### src/rtl/ccu_seq_mult_shift_pkg.sv
// Shared control-section definitions for the CCU multiply/shift sequencer.
package ccu_seq_mult_shift_pkg;

    localparam int unsigned MC_PULSES_DEF   = 36;
    localparam int unsigned CNT_W_DEF       = 6;
    localparam int unsigned MULT_CYCLES_DEF = 35;

    typedef enum logic [1:0] {
        MODE_MULT = 2'b00,
        MODE_SHL  = 2'b01,
        MODE_SHR  = 2'b10,
        MODE_ILL  = 2'b11
    } mode_e;

    typedef enum logic [1:0] {
        ST_IDLE,
        ST_ARM,
        ST_RUN,
        ST_DONE
    } state_e;

    typedef struct packed {
        logic busy;
        logic g8;
        logic ds;
        logic da_m;
        logic shl;
        logic shr;
        logic done;
        logic err;
    } strobe_t;

endpackage

### src/rtl/ccu_pulse_counter.sv
// Free-running pulse-interval counter 0..MC_PULSES-1 with d0/d_last decodes.
module ccu_pulse_counter #(
    parameter  int unsigned MC_PULSES = 36,
    localparam int unsigned PC_W      = $clog2(MC_PULSES)
) (
    input  logic            clk,
    input  logic            rst,
    output logic [PC_W-1:0] count,
    output logic            d0,
    output logic            d_last
);

    localparam logic [PC_W-1:0] PC_LAST = PC_W'(MC_PULSES - 1);

    logic [PC_W-1:0] count_q;
    logic [PC_W-1:0] count_d;

    always_comb begin
        count_d = (count_q == PC_LAST) ? '0 : count_q + PC_W'(1);
    end

    always_ff @(posedge clk) begin
        if (rst) begin
            count_q <= '0;
        end else begin
            count_q <= count_d;
        end
    end

    assign count  = count_q;
    assign d0     = (count_q == '0);
    assign d_last = (count_q == PC_LAST);

endmodule

### src/rtl/ccu_seq_mult_shift.sv
// Minor-cycle sequencer for serial multiply and left/right shifts; drives
// the digit-shift, add-multiplicand and gate-8 strobes of the arithmetic unit.
module ccu_seq_mult_shift
    import ccu_seq_mult_shift_pkg::*;
#(
    parameter int unsigned MC_PULSES   = MC_PULSES_DEF,
    parameter int unsigned CNT_W       = CNT_W_DEF,
    parameter int unsigned MULT_CYCLES = MULT_CYCLES_DEF
) (
    input  logic             clk,
    input  logic             rst,
    input  logic             start,
    input  logic [1:0]       mode,
    input  logic [CNT_W-1:0] count,
    input  logic             mplier_bit,
    output logic             busy,
    output logic             g8,
    output logic             ds,
    output logic             da_m,
    output logic             shl,
    output logic             shr,
    output logic             done,
    output logic             err,
    output logic             d0,
    output logic             d_last
);

    localparam int unsigned PC_W = $clog2(MC_PULSES);
    localparam strobe_t OUT_RST = '{g8: 1'b1, default: 1'b0};

    logic [PC_W-1:0] unused_pc;
    logic            pc_d0;
    logic            pc_dlast;

    state_e          state_q, state_d;
    mode_e           mode_q,  mode_d;
    logic [CNT_W-1:0] rem_q,  rem_d;
    strobe_t         out_q,   out_d;

    ccu_pulse_counter #(
        .MC_PULSES (MC_PULSES)
    ) u_pulse_counter (
        .clk    (clk),
        .rst    (rst),
        .count  (unused_pc),
        .d0     (pc_d0),
        .d_last (pc_dlast)
    );

    // Next state, latched operands and next registered strobes.
    always_comb begin
        state_d = state_q;
        mode_d  = mode_q;
        rem_d   = rem_q;
        out_d   = '0;

        case (state_q)
            ST_IDLE: begin
                if (start && (mode != MODE_ILL)) begin
                    mode_d  = mode_e'(mode);
                    rem_d   = (mode == MODE_MULT) ? CNT_W'(MULT_CYCLES) : count;
                    state_d = ST_ARM;
                end
            end
            ST_ARM: begin
                if (pc_dlast) begin
                    state_d = (rem_q == '0) ? ST_DONE : ST_RUN;
                end
            end
            ST_RUN: begin
                // rem_q is never 0 here, so the decrement cannot wrap.
                if (pc_dlast) begin
                    rem_d = rem_q - CNT_W'(1);
                    if (rem_q == CNT_W'(1)) begin
                        state_d = ST_DONE;
                    end
                end
            end
            ST_DONE: begin
                state_d = ST_IDLE;
            end
            default: begin
                state_d = ST_IDLE;
            end
        endcase

        out_d.busy = (state_d != ST_IDLE);
        out_d.g8   = !((state_d == ST_ARM) || (state_d == ST_RUN));
        out_d.ds   = (state_d == ST_RUN) && pc_dlast;
        out_d.shl  = (state_d == ST_RUN) && (mode_q == MODE_SHL);
        out_d.shr  = (state_d == ST_RUN) && (mode_q == MODE_SHR);
        out_d.done = (state_d == ST_DONE);
        out_d.err  = (state_q == ST_IDLE) && start && (mode == MODE_ILL);

        // Multiplier digit captured at d0, held until the next d0 or exit.
        if (state_d == ST_RUN) begin
            if ((state_q == ST_RUN) && pc_d0) begin
                out_d.da_m = (mode_q == MODE_MULT) && mplier_bit;
            end else begin
                out_d.da_m = out_q.da_m;
            end
        end
    end

    always_ff @(posedge clk) begin
        if (rst) begin
            state_q <= ST_IDLE;
            mode_q  <= MODE_MULT;
            rem_q   <= '0;
            out_q   <= OUT_RST;
        end else begin
            state_q <= state_d;
            mode_q  <= mode_d;
            rem_q   <= rem_d;
            out_q   <= out_d;
        end
    end

    assign busy   = out_q.busy;
    assign g8     = out_q.g8;
    assign ds     = out_q.ds;
    assign da_m   = out_q.da_m;
    assign shl    = out_q.shl;
    assign shr    = out_q.shr;
    assign done   = out_q.done;
    assign err    = out_q.err;
    assign d0     = pc_d0;
    assign d_last = pc_dlast;

endmodule

### config.mk
export PLATFORM = asap7
export DESIGN_NAME = ccu_seq_mult_shift
export DESIGN_NICKNAME = d
export VERILOG_FILES = /design/src/rtl/ccu_seq_mult_shift_pkg.sv /design/src/rtl/ccu_pulse_counter.sv /design/src/rtl/ccu_seq_mult_shift.sv
export SDC_FILE = /design/constraint.sdc
export NUM_CORES = 1
export LEC_CHECK = 0
export BUFFER_PORTS_ARGS = -buffer_cell BUFx3_ASAP7_75t_R
export CAP_MARGIN = 20
export CORE_MARGIN = 1
export CORE_UTILIZATION = 40
export CORNER = TC
export DETAILED_ROUTE_END_ITERATION = 7
export GPL_ROUTABILITY_DRIVEN = 0
export PLACE_DENSITY = 0.72
export SLEW_MARGIN = 20
export SYNTH_ARGS = -nofsm -noshare
export SYNTH_HDL_FRONTEND = slang
export SYNTH_SLANG_ARGS = --single-unit
### constraint.sdc
# times in ps, capacitances in fF
create_clock -name clk -period 354 [get_ports clk]
set_input_delay 70.8 -clock clk [delete_from_list [all_inputs] [get_ports clk]]
set_output_delay 70.8 -clock clk [all_outputs]
set_load 0.5 [all_outputs]
==> results of run 1 <==
-- stage by stage --
step	hold WS, ps	utilization, %	instances	worst slack (ps)	total power, W
5_1_grt	29.5	48.4	201	37.2	0.000161
4_1_cts	31.0	48.4	201	44.6	0.000157
3_5_place_dp	63.9	47.6	197	76.2	0.000122
6_report	31.7	48.4	201	46.6	0.000156
3_3_place_gp	63.5	47.6	197	82.0	0.000121
2_1_floorplan	60.4	-	134	100	0.000116
-- routing by layer --
metal	vias to the layer above	GRT usage, %	share of wire (%)
M2	630	10.4	36
M7	-	0	0
M6	0	0	0
M4	18	1.78	7.9
M5	0	2.43	5.3
M3	63	10.7	50
M1	500	-	-
-- sequential cells by signal, indices dropped and copies added (netlist names) --
name                   flops
shl                        1
done                       1
busy                       1
mode_q                     2
g8                         1
state_q                    2
shr                        1
u_pulse_counter.count      6
ds                         1
rem_q                      6
err                        1
da_m                       1
-- worst reg2reg max path, stage delays in order, from the launching register on --
cell and delay (ps):
DFFHQNx1 79, NAND3x1 47, AOI21x1 33, AOI221x1 36
AND3x1 40, AND3x2 31
-- cell type report --
type,count,area share [%]
multi-input cells,80,44.2
flip-flops and latches,24,33.6
repair buffers,21,8.82
well taps,48,6.72
inverters,24,5.04
clock buffers,4,1.61
-- synth_stat cells, drive strengths merged, types with 3 or more instances --
cell type,count
AOI221,3
AND3,7
DFFHQN,24
AND4,6
INV,24
NOR2,6
AO32,3
AOI21,4
NAND2,4
OR3,4
BUF,6
AND2,9
AO21,5
AO221,3
OAI21,5
OA211,5
XNOR2,3
-- cells by family (layout without fill, tap and decap cells) --
family / count (synthesis) / after routing / synth area share (%)
AND/OR/NAND/NOR: 43 / 43 / 24.3
AO/OA/AOI/OAI: 32 / 32 / 22.9
buffers and inverters: 30 / 49 / 9.08
flip-flops: 24 / 24 / 39.2
XOR/XNOR: 5 / 5 / 4.50
-- final timing paths --
kind / cells past startpoint / startpoint / to / slack, ps
max reg2reg: 5 / state_q[0] / shr / 82
min reg2reg: 1 / rem_q[5] / rem_q[5] / 63
min: 2 / rst / rem_q[1] / 32
max: 3 / u_pulse_counter.count[2] / d0 / 47
-- power by group --
| part | leakage, nW | switching, W | internal (W) |
|---|---|---|---|
| combinational | 12.0 | 0.0000132 | 0.0000156 |
| clock | 0.341 | 0.0000241 | 0.0000139 |
| sequential | 5.34 | 0.00000515 | 0.0000844 |
| total | 17.7 | 0.0000425 | 0.000114 |
==> flow_metrics.tcl, run 1 <==
set metrics [dict create \
    routedWlPerCell_um 1.51 \
    min_period_ps 307 \
    ir_worst_vdd_uv 1960 \
    max_stage_delay_ps 87 \
    hold_class "in -> reg" \
    finalSetupTns_ps 0 \
    clkSlewWorstSetupHoldPaths_ps 40 \
    clock_sink_count 24 \
    postSynthRegisterBits 24 \
    cp_data_arrival_time_ps 237 \
    max_cap_viol_count 0 \
    route.detailed.drc 0 \
    multiInputGateArea_sq_um 9.21 \
    cellLeakagePower_nw 17.7 \
    layout-area-overhead-vs-synth_pct 16.8 \
    required_ps 283 \
    avgSynthCellArea_sq_um 0.133 \
    fp.coreArea_sq_um 43.0 \
    vias_in_the_first_global_route 1136 \
    m3_wirelength_um 153 \
    total_of_warnings_raised_by_yosys 1 \
    cts_tree "built" \
    postSynthCellCount 134 \
    yosys.area.top_type_share_pct 39.2 \
    cts_htree_levels 1 \
    cts_repair_resize_count 0 \
    routed_via_density 6.02 \
    timing.critical_path.cells "AND3x1 -> AND4x1 -> BUFx3" \
    synth.cell_area_sq_um 17.8 \
    worst-slew-pin-transition_ps 105 \
    cp-start-kind "flip-flop" \
    grt_start_max_net_pins 16 \
    detailed_place.area_sq_um 20.5 \
    dr.first_iter.drc_count 40 \
    netlist.top_cell.by_area "DFFHQNx1" \
    detailedRoute.firstPassIterationCount 3 \
    synth_cell_types 34 \
    total_routing_usage_reported_by_global_routing_pct 5.21 \
    final_min_period_over_clock_period_pct 86.8 \
    share_of_synthesized_area_occupied_by_flip_flops_and_latches_pct 39.2 \
    timing.critical_path.slowest_stage_cell "DFFHQNx1" \
    yosys_most_used_dff "DFFHQNx1" \
    rsz0062_at_grt "false" \
    grt_remaining_overflow 0 \
    cts_root_buffer "BUFx2" \
    num_vias 1211 \
    timing.critical_path.buf_inv 1 \
    drt_wl_total_um 304 \
    critical_path_class "reg -> out" \
    finalSetupViolCount 0 \
    chipHeight_um 8.68 \
    synthArstFlopShare_pct 0 \
    final-hold-violation-count 0 \
    finalClockSkew_ps 4.08 \
    clock_latency_ps 49 \
    max_slew_margin_pct 67.3 \
    netlist_top_cells_area "DFFHQNx1 (39%), INVx1 (5.9%), AND2x2 (4.4%)" \
    wl_m4_um 24 \
    commonest_non_fill_non_tap_cells_in_the_layout "INVx1 (24), DFFHQNx1 (24), BUFx3 (21)" \
    floorplan.die_area_sq_um 75.3 \
    ant_nets 0 \
    global_route_wire_length_before_repair_um 515 \
    antenna-diode-count 0 \
    cts-root-to-sink-buffers 2 \
    post_route_cells_drive_above_1_share_pct 36.6 \
    holdBufCountCts 0 \
    report.final.slew_viol_count 0 \
    die-width_um 8.68 \
    drt-m2-wl_um 110 \
    io_pins 22 \
    max_clock_freq_mhz 3250 \
    timing.critical_path.fanout_max 6 \
    tritoncts.num_buffers 3 \
    rows 24 \
    place.detailed.hpwl_um 236 \
    postSynthNetCount 146 \
    initial_core_util_pct 41.4 \
    timing.critical_path.max_delay_family "flip-flops" \
    postLayoutCellArea_sq_um 20.8 \
    nets 166 \
    end_kind "output port" \
    powerDensity_nw_per_um2 7510 \
    port_buffers 21 \
    fillers 233 \
    regArea_sq_um 7.00 \
    outcome "complete, no violations" \
    cts_setup_buffers 0 \
]
No activity file was read; power rests on OpenSTA's default activity.
==> run 2: changes to the inputs <==
--- a/config.mk
+++ b/config.mk
@@ -16,4 +16,6 @@
 export SLEW_MARGIN = 20
 export SYNTH_ARGS = -nofsm -noshare
 export SYNTH_HDL_FRONTEND = slang
+export SYNTH_HIERARCHICAL = 1
+export SYNTH_MINIMUM_KEEP_SIZE = 0
 export SYNTH_SLANG_ARGS = --single-unit
==> flow_metrics.tcl, run 2 <==
set metrics [dict create \
    outcome "complete, no violations" \
    p_comb_share_pct 18.2 \
    end_kind "output port" \
    drt-m2-wl_um 130 \
    cts_root_buffer "BUFx2" \
    grt.m4_usage_pct 1.55 \
    global_route_wire_length_before_repair_um 531 \
    nets 174 \
    fillers 229 \
    tritoncts.num_buffers 3 \
    postSynthNetCount 152 \
    hold_class "in -> reg" \
    rows 24 \
    powerDensity_nw_per_um2 7120 \
    power.sequential.fraction_pct 58.6 \
    ir_worst_vdd_uv 1540 \
    switching_share_pct 29.0 \
    initial_core_util_pct 42.3 \
    die-width_um 8.80 \
    io_pins 22 \
    grt_most_used_layer "M2" \
    antenna-diode-count 0 \
    r2r.worst_path.cells 7 \
    postSynthCellCount 140 \
    fp.coreArea_sq_um 43.7 \
    vias_in_the_first_global_route 1238 \
    synth.cell_area_sq_um 18.5 \
    regArea_sq_um 7.00 \
    cellLeakagePower_nw 18.5 \
    max_cap_viol_count 0 \
    cp-start-kind "flip-flop" \
    final_min_period_over_clock_period_pct 88.8 \
    worst-slew-pin-transition_ps 90.2 \
    place.detailed.hpwl_um 252 \
    hold_ws_ps 39.1 \
    cts-root-to-sink-buffers 2 \
    rsz0062_at_grt "false" \
    grt_remaining_overflow 0 \
    floorplan.die_area_sq_um 77.5 \
    cts_tree "built" \
    groute.layer.m3.usage_pct 10.4 \
    internal_power_w 0.000109 \
    finalClockSkew_ps 5.69 \
    chipHeight_um 8.80 \
    post_route_cells_drive_above_1_share_pct 35.4 \
    total_of_warnings_raised_by_yosys 33 \
    commonest_non_fill_non_tap_cells_in_the_layout "DFFHQNx1 (24), BUFx3 (22), INVx1 (21)" \
    max_slew_margin_pct 71.8 \
    dr.first_iter.drc_count 17 \
    port_buffers 21 \
    cts_htree_levels 1 \
    route.detailed.drc 0 \
    critical_path_class "reg -> out" \
    num_vias 1271 \
    clock_sink_count 24 \
    cts_setup_buffers 0 \
    m3_wirelength_um 155 \
    finalSetupViolCount 0 \
    multiInputGateArea_sq_um 9.83 \
    switchingPower_w 0.0000444 \
    holdBufCountCts 0 \
    total_routing_usage_reported_by_global_routing_pct 5.26 \
    final-hold-violation-count 0 \
    finalSetupTns_ps 0 \
    ant_nets 0 \
    cp_data_arrival_time_ps 243 \
    layout-area-overhead-vs-synth_pct 16.0 \
    grt_start_max_net_pins 15 \
    detailedRoute.firstPassIterationCount 2 \
    layout_commonest_cell "DFFHQNx1" \
    clock_latency_ps 51 \
    routed_via_density 6.08 \
    routedWlPerCell_um 1.51 \
    postLayoutCellArea_sq_um 21.5 \
    timing.critical_path.fanout_max 7 \
    cts_repair_resize_count 0 \
    avgSynthCellArea_sq_um 0.132 \
    max_clock_freq_mhz 3180 \
    detailed_place.area_sq_um 21.2 \
    worstHoldPathCells 3 \
    grtUsagem2_pct 11.5 \
    clkSlewWorstSetupHoldPaths_ps 44 \
    totalPowerFinal_w 0.000153 \
    required_ps 283 \
    report.final.slew_viol_count 0 \
    drt_wl_total_um 316 \
    power.clock.fraction_pct 23.2 \
    wl_m4_um 19 \
    min_period_ps 314 \
]
==> run 2: cell type report <==
cell class	instances	share of cell area, %
flip-flops and latches	24	32.6
repair buffers	22	8.96
clock inverters	1	0.339
inverters	23	4.82
multi-input cells	88	45.8
well taps	48	6.52
clock buffers	3	1.02
==> run 2: per-layer routing <==
metal | up-vias | part of all wire (%)
M6 | 0 | 0
M7 | - | 0
M5 | 0 | 3.8
M2 | 698 | 41
M3 | 42 | 49
M4 | 12 | 6.0
M1 | 519 | -
==> run 2: critical path: stages, from the launching register on <==
cell      delay [ps]
DFFHQNx1          84
NOR2x2            21
AND4x1            43
BUFx3             28
BUFx3             18
==> run 2: final timing paths <==
| kind | start | endpoint | slack (ps) |
|---|---|---|---|
| setup / recovery | u_pulse_counter/count[0] | d_last | 40 |
| hold / removal | count[5] | rem_q[5] | 39 |
| setup reg to reg | u_pulse_counter/count[0] | busy | 52 |
| hold reg to reg | rem_q[5] | rem_q[5] | 65 |
==> run 2: power by group through the flow <==
stage	combinational (W)	clock [W]	sequential, W
2_1_floorplan	0.0000232	0	0.0000914
3_3_place_gp	0.0000277	0	0.0000932
3_5_place_dp	0.0000278	0	0.0000933
4_1_cts	0.0000279	0.0000357	0.0000896
5_1_grt	0.0000291	0.0000376	0.0000900
6_report	0.0000278	0.0000355	0.0000897
==> run 2: stage by stage <==
stage          cells  setup slack (ps)  util, %
2_1_floorplan    140              57.3        -
3_3_place_gp     205              60.1     48.4
3_5_place_dp     205              55.8     48.4
4_1_cts          209              39.0     49.1
5_1_grt          209              31.8     49.1
6_report         209              39.7     49.1
